`config.mk`:
```
export PLATFORM = ihp-sg13g2
export DESIGN_NAME = eth_pcs_tx_am_dist
export DESIGN_NICKNAME = d
export VERILOG_FILES = /design/src/rtl/eth_pcs_tx_am_dist.sv
export SDC_FILE = /design/constraint.sdc
export NUM_CORES = 1
export LEC_CHECK = 0
export ABC_AREA = 0
export BUFFER_PORTS_ARGS = -buffer_cell sg13g2_buf_4
export CELL_PAD_IN_SITES_DETAIL_PLACEMENT = 0
export CELL_PAD_IN_SITES_GLOBAL_PLACEMENT = 1
export CORE_AREA = 20 20 260 311
export CTS_CLUSTER_SIZE = 8
export DETAILED_ROUTE_END_ITERATION = 16
export DIE_AREA = 0 0 280 331
export PLACE_DENSITY_LB_ADDON = 0.15
export SLEW_MARGIN = 0
export SYNTH_ARGS = -nofsm -noshare
export SYNTH_HDL_FRONTEND = slang
export SYNTH_SLANG_ARGS = --single-unit
```
`constraint.sdc`:
```
create_clock -name i_clk -period 1.5 [get_ports i_clk]
set_input_delay 0.15 -clock i_clk [delete_from_list [all_inputs] [get_ports i_clk]]
set_output_delay 0.15 -clock i_clk [all_outputs]
set_load 0.01 [all_outputs]
```
`src/rtl/eth_pcs_tx_am_dist.sv`:
```
// PCS TX alignment-marker distributor: stripes N_LANES blocks per beat onto PCS lanes and
// periodically replaces a beat with per-lane alignment markers carrying running BIP parity.
module eth_pcs_tx_am_dist #(
  parameter int unsigned               N_LANES      = 4,
  parameter int unsigned               AM_PERIOD    = 16384,
  parameter int unsigned               W_SYNC       = 2,
  parameter int unsigned               W_PLD        = 64,
  parameter logic [W_SYNC-1:0]         AM_SYNC      = 2'b01,
  parameter logic [N_LANES-1:0][23:0]  AM_LANE_CODE = {24'h3D79A2, 24'h9B65C5,
                                                       24'hE6C4F0, 24'h477690}
) (
  input  logic                             i_clk,
  input  logic                             i_reset,
  input  logic                             i_valid,
  output logic                             o_ready,
  input  logic [N_LANES-1:0][W_SYNC-1:0]   i_sync,
  input  logic [N_LANES-1:0][W_PLD-1:0]    i_pld,
  output logic                             o_valid,
  input  logic                             i_ready,
  output logic [N_LANES-1:0][W_SYNC-1:0]   o_sync,
  output logic [N_LANES-1:0][W_PLD-1:0]    o_pld,
  output logic                             o_am
);

  localparam int unsigned CNT_W = $clog2(AM_PERIOD);

  typedef enum logic {StAm, StData} state_e;

  state_e                               state_q, state_d;
  logic [CNT_W-1:0]                     cnt_q, cnt_d;
  logic                                 valid_q, valid_d;
  logic                                 am_q, am_d;
  logic [N_LANES-1:0][W_SYNC-1:0]       sync_q, sync_d;
  logic [N_LANES-1:0][W_PLD-1:0]        pld_q, pld_d;
  logic [N_LANES-1:0][7:0]              acc_q, acc_d;
  logic [N_LANES-1:0][W_PLD-1:0]        am_pld;
  logic                                 ld;
  logic                                 ready;

  // Bit i of the BIP is the XOR of every bit j of {pld, sync} with j mod 8 == i.
  function automatic logic [7:0] bip_of(input logic [W_SYNC-1:0] s,
                                        input logic [W_PLD-1:0]  p);
    logic [W_SYNC+W_PLD-1:0] v;
    logic [7:0]              r;
    v = {p, s};
    r = '0;
    for (int j = 0; j < W_SYNC + W_PLD; j++) begin
      r[j[2:0]] = r[j[2:0]] ^ v[j];
    end
    return r;
  endfunction

  // Marker bytes from LSB: M0 M1 M2 BIP3 ~M0 ~M1 ~M2 ~BIP3.
  always_comb begin
    for (int l = 0; l < N_LANES; l++) begin
      am_pld[l] = {~acc_q[l], ~AM_LANE_CODE[l], acc_q[l], AM_LANE_CODE[l]};
    end
  end

  always_comb begin
    state_d = state_q;
    cnt_d   = cnt_q;
    valid_d = valid_q;
    am_d    = am_q;
    sync_d  = sync_q;
    pld_d   = pld_q;
    acc_d   = acc_q;
    ld      = !valid_q || i_ready;
    ready   = (state_q == StData) && ld;

    unique case (state_q)
      StAm: begin
        if (ld) begin
          valid_d = 1'b1;
          am_d    = 1'b1;
          cnt_d   = '0;
          pld_d   = am_pld;
          for (int l = 0; l < N_LANES; l++) begin
            sync_d[l] = AM_SYNC;
            acc_d[l]  = bip_of(AM_SYNC, am_pld[l]);
          end
          state_d = StData;
        end
      end
      StData: begin
        if (i_valid && ready) begin
          valid_d = 1'b1;
          am_d    = 1'b0;
          sync_d  = i_sync;
          pld_d   = i_pld;
          cnt_d   = cnt_q + CNT_W'(1);
          for (int l = 0; l < N_LANES; l++) begin
            acc_d[l] = acc_q[l] ^ bip_of(i_sync[l], i_pld[l]);
          end
          if (cnt_q == CNT_W'(AM_PERIOD - 2)) begin
            state_d = StAm;
          end
        end else if (ld) begin
          valid_d = 1'b0;
        end
      end
      default: state_d = StAm;
    endcase
  end

  always_ff @(posedge i_clk) begin
    if (i_reset) begin
      state_q <= StAm;
      cnt_q   <= '0;
      valid_q <= 1'b0;
      am_q    <= 1'b0;
      sync_q  <= '0;
      pld_q   <= '0;
      acc_q   <= '0;
    end else begin
      state_q <= state_d;
      cnt_q   <= cnt_d;
      valid_q <= valid_d;
      am_q    <= am_d;
      sync_q  <= sync_d;
      pld_q   <= pld_d;
      acc_q   <= acc_d;
    end
  end

  assign o_ready = ready;
  assign o_valid = valid_q;
  assign o_am    = am_q;
  assign o_sync  = sync_q;
  assign o_pld   = pld_q;

endmodule

```
# Word level (Yosys, flattened, before mapping)
# Cells that the tools add are included.
[totals]
reg_bits = 313
latch_bits = 0
mem_bits_rw = 0
rom_bits = 0
in_bits = 268
word_cells = 350
n_memories = 0
[classes]
n_addsub = 1
n_mul = 0
div = 0
magnitude_cmp = 0
eq_ne = 4
n_shift = 0
n_mux = 22
n_bitwise = 301
reduce_logical = 6
[ops]
columns = ["operator", "n"]
rows = [
  ["two-way mux 256 bit", 2],
  ["one-hot mux 256 bit (2 select lines)", 1],
  ["bitwise XOR 1 bit", 264],
  ["two-way mux 32 bit", 2],
  ["one-hot mux 32 bit (2 select lines)", 1],
  ["NOT 8 bit", 4],
  ["bitwise XOR 8 bit", 4],
  ["NOT 1 bit", 29],
  ["two-way mux 14 bit", 2],
  ["one-hot mux 14 bit (2 select lines)", 1],
  ["two-way mux 8 bit", 2],
  ["one-hot mux 8 bit (2 select lines)", 1],
  ["adder 14 x 1 -> 14 bit (second input constant)", 1],
  ["== test 14 bit (second input constant)", 1],
  ["two-way mux 1 bit", 7],
  ["one-hot mux 1 bit (2 select lines)", 3],
  ["AND reduction 2 bit", 2],
  ["inequality test 3 x 1 -> 1 bit (second input constant)", 1],
  ["logical AND 1 bit", 2],
  ["inequality test 2 x 1 -> 1 bit (second input constant)", 1],
  ["inequality test 2 bit (second input constant)", 1],
  ["logical NOT 1 bit", 1],
  ["logical OR 1 bit", 1],
]

# Longest topological paths before layout
# Gate-level depths: netlist of the first run.
[logic_depth]
ltp_word = 11
ltp_mapped = 9
depth_no_buf = 5

# Worst setup path before layout of the first run
# Ideal clock, no wire load.
[synth_timing]
path_type = "register -> register"
startpoint = "reg state_q"
endpoint = "reg cnt_q[9]"
setup_ps = 120
t_arrival_ps = 954
required_ps = 1380
slack_ps = 426
stages_incl_launch_ff = 7
path_buffers = 1
synth_period_minus_slack_ps = 1074
cell_sequence = "dfrbpq_1 > buf_16 > nor2b_2 > nor4_2 > nand4_1 > xor2_1 > nor2_2"
[synth_via]
elab_chain_cells = 4
word_cells_on_any_way = 7
cone_classes = "2 x eq/ne; 1 x mux; 1 x bitwise; 3 x reduce/logical"
[synth_lines]
columns = ["element", "line", "rtl"]
rows = [
  ["start: declaration", "29", "state_e state_q, state_d;"],
  ["start signal: assignment", "108", "state_q <= StAm;"],
  ["start signal: assignment", "116", "state_q <= state_d;"],
  ["logical AND 1 bit", "69", "ready = (state_q == StData) && ld;"],
  ["logical AND 1 bit", "86", "if (i_valid && ready) begin"],
  ["inequality test 2 x 1 -> 1 bit (no source line)", "--", ""],
  ["AND reduction 2 bit (no source line)", "--", ""],
  ["end signal: assignment", "117", "cnt_q <= cnt_d;"],
  ["end: declaration", "30", "logic [CNT_W-1:0] cnt_q, cnt_d;"],
]
# Several ways; a longest one is shown, not always the timed one.
# A chain may end at the register's enable or synchronous reset.

# Worst setup path in the final report of the first run
[layout_timing]
startpoint = "reg valid_q, in the netlist o_valid"
endpoint = "reg pld_q, in the netlist o_pld[106]"
[layout_via]
elab_chain_cells = 6
word_cells_on_any_way = 7
cone_classes = "2 x eq/ne; 5 x reduce/logical"
[layout_lines]
columns = ["element", "line", "rtl"]
rows = [
  ["start: declaration", "31", "logic valid_q, valid_d;"],
  ["start signal: assignment", "118", "valid_q <= valid_d;"],
  ["logical NOT 1 bit *", "68", "ld = !valid_q || i_ready;"],
  ["logical OR 1 bit *", "68", ""],
  ["logical AND 1 bit", "69", ""],
  ["logical AND 1 bit", "86", ""],
  ["inequality test 2 x 1 -> 1 bit (no source line)", "--", ""],
  ["AND reduction 2 bit (no source line) *", "--", ""],
  ["end signal: assignment", "121", "pld_q <= pld_d;"],
  ["end: declaration", "34", "logic [N_LANES-1:0][W_PLD-1:0] pld_q, pld_d;"],
]
# Every way passes the cells marked *; elsewhere a longest branch is shown, timed or not.

==> results_dict.tcl, run 1 <==
set metrics [dict create \
    outcome "finished, final reports clean" \
    core-area_mm2 0.06881 \
    hold_depth 3 \
    nWellTaps 0 \
    critPathMaxStageDelay_ps 210 \
    p_int_mw 18.37 \
    clockPowerShare 0.325 \
    hold_viol 0 \
    drive_gt1_frac 0.2544 \
    synth_top_area_cell "dfrbpq_1" \
    ys_seq_area_frac 0.5475 \
    utilization 0.5972 \
    grt.overflow.total 0 \
    dp.cells 2534 \
    grt_pass1_vias 14970 \
    fin_crit_sh 0.9004 \
    wl_um 83110 \
    die_h_um 331 \
    reg2reg_slack_ps 150 \
    antenna_cells 0 \
    top_level_ports 535 \
    power.density_mw_per_mm2 555.1 \
    synthToLayoutAreaGrowth_pct 46.71 \
    rows 76 \
    drt-initial-drc-count 679 \
    die_width_um 280 \
    crit_family "buffers and inverters" \
    switchingPower_mw 4.444 \
    numCtsBuffers 49 \
    clockBufferDepth 3 \
    worstPathCellList "nor2b_2, buf_1, or2_1, buf_8, buf_8, buf_2, buf_2, a22oi_1, nor2_1" \
    nNetsFinal 2854 \
    fin_crit_ps 1351 \
    arrival_ps 1490 \
    p_comb_frac 0.140 \
    slowest_stage "nor2b_2" \
    clockRootBuffer "buf_16" \
    power.leakage_nw 2046 \
    clock_latency_ps 270 \
    drc 0 \
    start_kind "flop" \
    final_cells 2586 \
    hold_class "input pin to flop" \
    maxSlewHeadroom 0.8588 \
    setup.worst_path.start "o_valid" \
    drv_cap 0 \
    crit_path_end_kind "flop" \
    setup_viol 0 \
    fin_worst_skew_ps 5.065 \
    worstReg2RegStart "o_valid" \
    via_count 13850 \
    rsz0062_at_grt "no" \
    grt.total_usage 0.1154 \
    reg2regPathDepth 9 \
    grt_antenna_before_repair 0 \
    firstDrtPassIters 5 \
    start_util 0.4071 \
    clk_pin_slew_worst_paths_ps 30 \
    swShare 0.1948 \
    vdd.ir_drop.worst_mv 17.98 \
    cp.buffers_inverters 5 \
    yosys-top-cells-area "dfrbpq_1 (55%), xnor2_1 (12%), a21oi_1 (5.6%), o21ai_1 (5.0%), a22oi_1 (4.6%)" \
    vias_per_cell 5.357 \
    synth_top_area_frac 0.5475 \
    portBuffers 534 \
    detail-route-antenna-nets 0 \
    pwr-share-seq 0.534 \
    fin_tns_setup_ps 0 \
    setup_ws_ps 149.5 \
    gp_congestion 0.6087 \
    holdCritStartpoint "i_pld[96]" \
    wl_per_cell_um 32.14 \
    min_to "o_pld[96]" \
    syn_avg_cell_area_um2 17.48 \
    syn_area_mm2 0.02801 \
    die_area_mm2 0.09268 \
    worstSetupPathType "flop to flop" \
    cp_max_fo 8 \
    ys_warn_count 1 \
    synth_cells 1603 \
    drv_fanout 0 \
    hpwlAfterDp_um 70920 \
    synth_seq_cells 313 \
    worstPathRequired_ps 1630 \
    synth_cell_types 32 \
    grt_pass1_wl_um 119300 \
    htree_levels 3 \
    r2r-end "o_pld[106]" \
    cts_sinks 313 \
    dpl_worst_slack_ps -12.16 \
    cts_tree "built" \
    max_freq_mhz 740.4 \
    grt_max_degree 9 \
    drv_slew 0 \
    worst-slew-pin-transition_ps 353.9 \
]
## timing repair
action,4_1_cts,5_1_grt
resized for setup,1,4
pin swaps,0,0
hold buffers,1,0
endpoints found under the setup margin,7,17
gates cloned,0,0
endpoints found under the hold margin,1,0
setup buffers,0,0
## layout make-up
cell class	instances	area, um2
fill	3590	27710
inverter	159	865.5
timing repair buffer	735	9604
multi-input combinational	1015	10750
tie	313	2272
clock buffer	50	2268
clock inverter	1	5.443
sequential	313	15330
## synth_stat cells (all sizes together)
cell type / count
nand3b: 28
nand3: 12
a21oi: 172
nand2: 31
a22oi: 118
nor2b: 9
a221oi: 27
nor3: 28
nor2: 166
and3: 1
tiehi: 1
nand2b: 2
nor4: 4
o21ai: 155
or2: 4
inv: 159
xnor2: 238
xor2: 9
and2: 3
mux2: 1
buf: 115
nand4: 5
and4: 2
dfrbpq: 313
## worst min-delay path, stage by stage
cell and delay (ps):
buf_4 60, inv_1 30, a21oi_1 40
## cell families (layout without fill, tap and decap cells)
kind of cell | Yosys count | in the layout | share of synthesized area
other | 1 | 313 | 0.0002591
xor gates and xnor gates | 247 | 247 | 0.1280
AOI/OAI and AO/OA | 472 | 472 | 0.1656
and+or+nand+nor | 295 | 295 | 0.08882
muxes | 1 | 1 | 0.0006478
DFF | 313 | 313 | 0.5475
buffers and inverters | 274 | 945 | 0.06919
## registers in the layout, summed over array words and instances (netlist names)
register and flops:
o_sync 8, o_pld 256, cnt_q 14, acc_q 32, o_am 1, state_q 1
o_valid 1
## worst max-delay path by stage
stage                 endpoint  slack (ps)  cells after the start
detailed placement  o_pld[199]         -10                      8
floorplan             cnt_q[9]         430                      6
global route          cnt_q[1]          40                      9
global placement     o_pld[84]         140                      7
finish              o_pld[106]         150                      9
CTS                 o_pld[199]          20                      8
## layout by cell type, fill, tap and decap left out, types with 9 or more instances in the layout
cell	count
buf_1	135
a22oi_1	118
nor2_1	163
nor3_1	27
a221oi_1	27
xor2_1	9
nand2_1	30
tiehi	313
nand3b_1	28
buf_2	41
o21ai_1	155
dfrbpq_1	313
buf_8	15
buf_16	50
xnor2_1	238
nand3_1	12
inv_1	160
a21oi_1	172
buf_4	543
## metal layers
| metal | vias to the layer above | global-route usage | routed length (um) |
|---|---|---|---|
| Metal1 | 7304 | - | - |
| Metal2 | 6366 | 0.2756 | 42850 |
| Metal3 | 184 | 0.1916 | 38660 |
| Metal4 | 0 | 0.002502 | 1601 |
| Metal5 | - | 0 | 0 |
## through the flow
step           cell area, um2  hold WS [ps]  total power [mW]
6_report                41100         46.82             22.81
3_5_place_dp            38790         286.6             15.47
2_1_floorplan           30280         249.5             13.69
5_1_grt                 41100        0.2811             23.53
3_3_place_gp            38770         290.5             15.42
4_1_cts                 41080      0.005551             22.90
## power groups by stage
stage	combinational (mW)	sequential, mW	clock (mW)
floorplan	1.41	12.3	0
global placement	3.16	12.3	0
detailed placement	3.20	12.3	0
CTS	3.22	12.2	7.49
global route	3.50	12.2	7.80
finish	3.20	12.2	7.42
(Power assumes the default switching activity.)
==> run 2, diff against run 1 <==
==> constraint.sdc (replaced) <==
create_clock -name i_clk -period 1.5 [get_ports i_clk]
set_input_delay 0.075 -clock i_clk [delete_from_list [all_inputs] [get_ports i_clk]]
set_output_delay 0.075 -clock i_clk [all_outputs]
set_load 0.01 [all_outputs]
==> run 2 against run 1 <==
  * Die area is the same
  * Largest cell class unchanged
  * Largest power group unchanged
  * Clock skew increased by 0.69 ps
  * First-iteration DRC count rose by 11%
==> results_dict.tcl, run 2 (synthesis gave the netlist of run 1 again) <==
set metrics [dict create \
    nNetsFinal 3092 \
    worstPathRequired_ps 1640 \
    fill_cells 3243 \
    dpl_worst_slack_ps -50.82 \
    antenna_cells 0 \
    multiInputGateArea_mm2 0.01074 \
    portBuffers 534 \
    drv_cap 0 \
    via_count 15010 \
    htree_levels 3 \
    worstPathCellList "nor2b_2, nor2_1, buf_4, buf_2, buf_1, o21ai_1, a21oi_1" \
    drt-initial-drc-count 751 \
    power.leakage_nw 1907 \
    grt.overflow.total 0 \
    slowest_stage "dfrbpq_1" \
    clk_pin_slew_worst_paths_ps 30 \
    nWellTaps 0 \
    setup_viol 0 \
    fin_crit_ps 1340 \
    cp.buffers_inverters 3 \
    outcome "finished, final reports clean" \
    drv_slew 0 \
    grt_pass1_vias 16050 \
    worst-slew-pin-transition_ps 327.1 \
    maxSlewHeadroom 0.8695 \
    die_area_mm2 0.09268 \
    crit_family "buffers and inverters" \
    crit_end "o_pld[164]" \
    grt_antenna_before_repair 0 \
    fin_crit_sh 0.8934 \
    worst-path-stages 7 \
    detail-route-antenna-nets 0 \
    hold_class "input pin to flop" \
    worstSetupPathType "flop to flop" \
    clockRootBuffer "buf_16" \
    seqCellArea_mm2 0.01533 \
    vias_per_cell 5.316 \
    drv_fanout 0 \
    setup_ws_ps 159.9 \
    layout_commonest_cell "buf_4" \
    cts_sinks 313 \
    fin_worst_skew_ps 5.758 \
    hpwlAfterDp_um 69950 \
    wl_per_cell_um 31.09 \
    clockBufferDepth 3 \
    core-area_mm2 0.06881 \
    setup.worst_path.start "state_q" \
    crit_path_end_kind "flop" \
    top_level_ports 535 \
    placed_area_mm2 0.03886 \
    drive_gt1_frac 0.2323 \
    start_util 0.4071 \
    grt.total_usage 0.1219 \
    worstReg2RegStart "state_q" \
    largest_reg_flops 256 \
    power.density_mw_per_mm2 515.7 \
    numCtsBuffers 49 \
    arrival_ps 1480 \
    rows 76 \
    vdd.ir_drop.worst_mv 10.79 \
    reg2regPathDepth 7 \
    synthToLayoutAreaGrowth_pct 61.12 \
    fin_area_mm2 0.04514 \
    hold_viol 0 \
    r2r-end "o_pld[164]" \
    cts_tree "built" \
    post-cts-setup-buffers 0 \
    final_cell_mix "buf_4 (545), dfrbpq_1 (313), tiehi (313), dlygate4sd3_1 (244), xnor2_1 (238)" \
    hold_slack_ps 46.25 \
    wl_um 87790 \
    firstDrtPassIters 4 \
    grt_pass1_wl_um 126800 \
    cp_max_fo 8 \
    rsz0062_at_grt "no" \
    max_freq_mhz 746.2 \
    die_h_um 331 \
    critPathMaxStageDelay_ps 240 \
    die_width_um 280 \
    drc 0 \
    grt_max_degree 9 \
    clock_latency_ps 270 \
    gp_congestion 0.6054 \
    reg2reg_slack_ps 160 \
    start_kind "flop" \
]
==> run 2: cell count changes in the layout (fill, tap and decap cells not counted) <==
cell	change
buf_1	-4
buf_2	-10
buf_4	+2
buf_8	+7
dlygate4sd3_1	+243
nor2_1	+1
nor2_2	-1
==> run 2: final cells by class <==
type                            instances  area share
Multi-Input combinational cell       1015      0.2381
Sequential cell                       313      0.3397
Tie cell                              313     0.05033
Clock buffer                           50     0.05025
Timing Repair Buffer                  973      0.3023
Inverter                              159     0.01918
Clock inverter                          1   0.0001206
==> run 2: worst min path at each step <==
stage	from	to	slack, ps	depth (start not counted)
floorplan	i_pld[37]	o_pld[37]	170	2
global placement	i_pld[163]	o_pld[163]	240	3
detailed placement	i_pld[22]	o_pld[22]	250	3
CTS	i_pld[216]	o_pld[216]	0.8	3
global route	i_pld[152]	o_pld[152]	9	3
finish	i_pld[152]	o_pld[152]	50	3
==> run 2: per-stage QoR <==
stage,util,std cells,setup TNS [ps],power [mW]
6_report,0.6559,2824,0,23.27
2_1_floorplan,-,1915,0,13.69
5_1_grt,0.6559,2824,0,23.98
3_5_place_dp,0.5648,2529,-346.1,15.47
3_3_place_gp,0.5646,2527,0,15.42
4_1_cts,0.6558,2824,0,23.31
==> run 2: worst register-to-register path, stage delays in order (launching register included) <==
cell      delay (ps)
dfrbpq_1         240
nor2b_2          130
nor2_1           120
buf_4            180
buf_2            160
buf_1            180
o21ai_1          110
a21oi_1          100
==> run 2: where the power goes <==
part | switching [mW] | internal, mW | total [mW]
logic | 1.73 | 1.92 | 3.65
clock network | 2.58 | 4.85 | 7.43
registers | 0.247 | 11.9 | 12.2
==> run 2: what timing repair did <==
item | 4_1_cts | 5_1_grt
setup endpoints to repair | 0 | 9
gates resized for setup | 0 | 3
hold buffers | 244 | 0
endpoints found under the hold margin | 245 | 0
==> run 2: routing by layer <==
layer,GRT usage,routed length [um],vias to the layer above
Metal5,0,4,-
Metal4,0.002641,1737,2
Metal3,0.1952,39460,245
Metal2,0.3000,46580,6988
Metal1,-,-,7778
==> run 3, diff against run 2 <==
- CORE_AREA: 20 20 260 311 -> 25 25 265 316
- DIE_AREA: 0 0 280 331 -> 0 0 290 341
==> run 3 against run 2 <==
  * Routed wire length up 3.4%
  * Cell count about the same
  * Flip-flop and latch count unchanged
  * Largest cell class unchanged
  * Count of clock-buffer cells in the layout unchanged
==> results_dict.tcl, run 3 (synthesis gave the netlist of run 1 again) <==
set metrics [dict create \
    outcome "finished, final reports clean" \
    die_width_um 290 \
    start_kind "flop" \
    clock_latency_ps 270 \
    hold_depth 3 \
    clockRootBuffer "buf_16" \
    wl_um 90730 \
    fin_tns_setup_ps 0 \
    start_util 0.4071 \
    crit_family "buffers and inverters" \
    fin_worst_skew_ps 5.621 \
    clockBufferDepth 3 \
    firstDrtPassIters 5 \
    fin_crit_ps 1403 \
    layout_commonest_cell "buf_4" \
    cts_tree "built" \
    grt_pass1_vias 16100 \
    arrival_ps 1540 \
    utilization 0.6528 \
    core-area_mm2 0.06881 \
    final_cell_mix "buf_4 (540), tiehi (313), dfrbpq_1 (312), dlygate4sd3_1 (242), xnor2_1 (238)" \
    grt.total_usage 0.1168 \
    r2r-end "o_pld[214]" \
    cpMostUsedCell "buf_1" \
    drv_slew 0 \
    placed_area_mm2 0.03866 \
    rsz0062_at_grt "no" \
    cp.buffers_inverters 4 \
    grt_pass1_wl_um 129900 \
    grt_max_degree 9 \
    reg2reg_slack_ps 100 \
    portBuffers 534 \
    power.leakage_nw 1914 \
    die_h_um 341 \
    synthToLayoutAreaGrowth_pct 60.35 \
    drv_cap 0 \
    power.density_mw_per_mm2 517.0 \
    worstPathRequired_ps 1640 \
    hpwlAfterDp_um 73210 \
    fin_area_mm2 0.04492 \
    setup_viol 0 \
    rows 76 \
    holdCritStartpoint "i_pld[114]" \
    grt_antenna_before_repair 0 \
    gp_congestion 0.6157 \
    hold_class "input pin to flop" \
    nWellTaps 0 \
    fin_crit_sh 0.9351 \
    maxSlewHeadroom 0.8566 \
    reg2regPathDepth 8 \
    drive_gt1_frac 0.2283 \
    crit_path_end_kind "flop" \
    worstReg2RegStart "o_valid" \
    die_area_mm2 0.09889 \
    vdd.ir_drop.worst_mv 28.34 \
    top_level_ports 535 \
    worstPathCellList "nor2b_2, buf_1, or2_1, buf_8, buf_2, buf_1, a22oi_1, nor2_1" \
    via_count 15080 \
    drv_fanout 0 \
    cts_sinks 313 \
    critPathMaxStageDelay_ps 200 \
    post-cts-setup-buffers 0 \
    antenna_cells 0 \
    slowest_stage "dfrbpq_1" \
    worstSetupPathType "flop to flop" \
    hold_slack_ps 39.49 \
    nNetsFinal 3093 \
    cp_max_fo 8 \
    largest_reg_flops 256 \
    min_to "o_pld[114]" \
    max_freq_mhz 713.0 \
    grt.overflow.total 0 \
    fill_cells 3261 \
    wl_per_cell_um 32.12 \
    worst-slew-pin-transition_ps 359.6 \
    hold_viol 0 \
    numCtsBuffers 49 \
    detail-route-antenna-nets 0 \
    clk_pin_slew_worst_paths_ps 30 \
    drc 0 \
    vias_per_cell 5.336 \
    htree_levels 3 \
    drt-initial-drc-count 811 \
]
==> run 3: worst register-to-register path: cells and delay by family, from the launching register on <==
family                 cells  stage delay (ps)
flip-flops                 1              200
buffers and inverters      4              590
AND/OR/NAND/NOR            3              380
AO/OA/AOI/OAI              1              110
==> run 3: timing repair <==
action | 4_1_cts | 5_1_grt
endpoints found under the setup margin | 55 | 83
hold buffers | 241 | 1
endpoints found under the hold margin | 241 | 1
pin swaps | 0 | 0
gates resized for setup | 6 | 4
==> run 3: worst max-delay path by stage <==
stage | startpoint | endpoint | slack, ps | cells past startpoint
floorplan | state_q | cnt_q[9] | 430 | 6
global placement | state_q | o_pld[63] | 130 | 7
detailed placement | state_q | o_pld[242] | -200 | 9
CTS | state_q | o_pld[242] | 40 | 9
global route | o_valid | o_pld[214] | 1 | 8
finish | o_valid | o_pld[214] | 100 | 8
==> run 3: power by group <==
| part | internal [mW] | switching (mW) | total, mW |
|---|---|---|---|
| registers | 11.9 | 0.240 | 12.2 |
| logic | 1.89 | 1.74 | 3.63 |
| clock network | 4.85 | 2.55 | 7.40 |
| total | 18.7 | 4.53 | 23.2 |
==> run 3: final cells by class <==
cell class | count | area (um2) | share of cell area
flip-flops and latches | 313 | 15340 | 0.3414
multi-input cells | 1015 | 10740 | 0.2392
inverters | 159 | 867.3 | 0.01931
tie cells | 313 | 2272 | 0.05057
repair buffers | 974 | 13420 | 0.2989
clock buffers | 50 | 2268 | 0.05049
clock inverters | 1 | 5.443 | 0.0001212
==> run 3: per-layer routing <==
layer | vias to the layer above | routed length (um) | global-route usage
Metal3 | 281 | 41100 | 0.1882
Metal4 | 8 | 2265 | 0.001887
Metal2 | 7000 | 47320 | 0.2867
Metal1 | 7786 | - | -
Metal5 | - | 47 | 0
==> run 3: metrics by stage <==
stage          instances  setup slack (ps)  total power [mW]
6_report            2825             97.41             23.22
5_1_grt             2825             1.270             23.94
4_1_cts             2824             44.20             23.29
3_5_place_dp        2532            -197.4             15.46
3_3_place_gp        2528             133.1             15.41
2_1_floorplan       1915             425.8             13.69
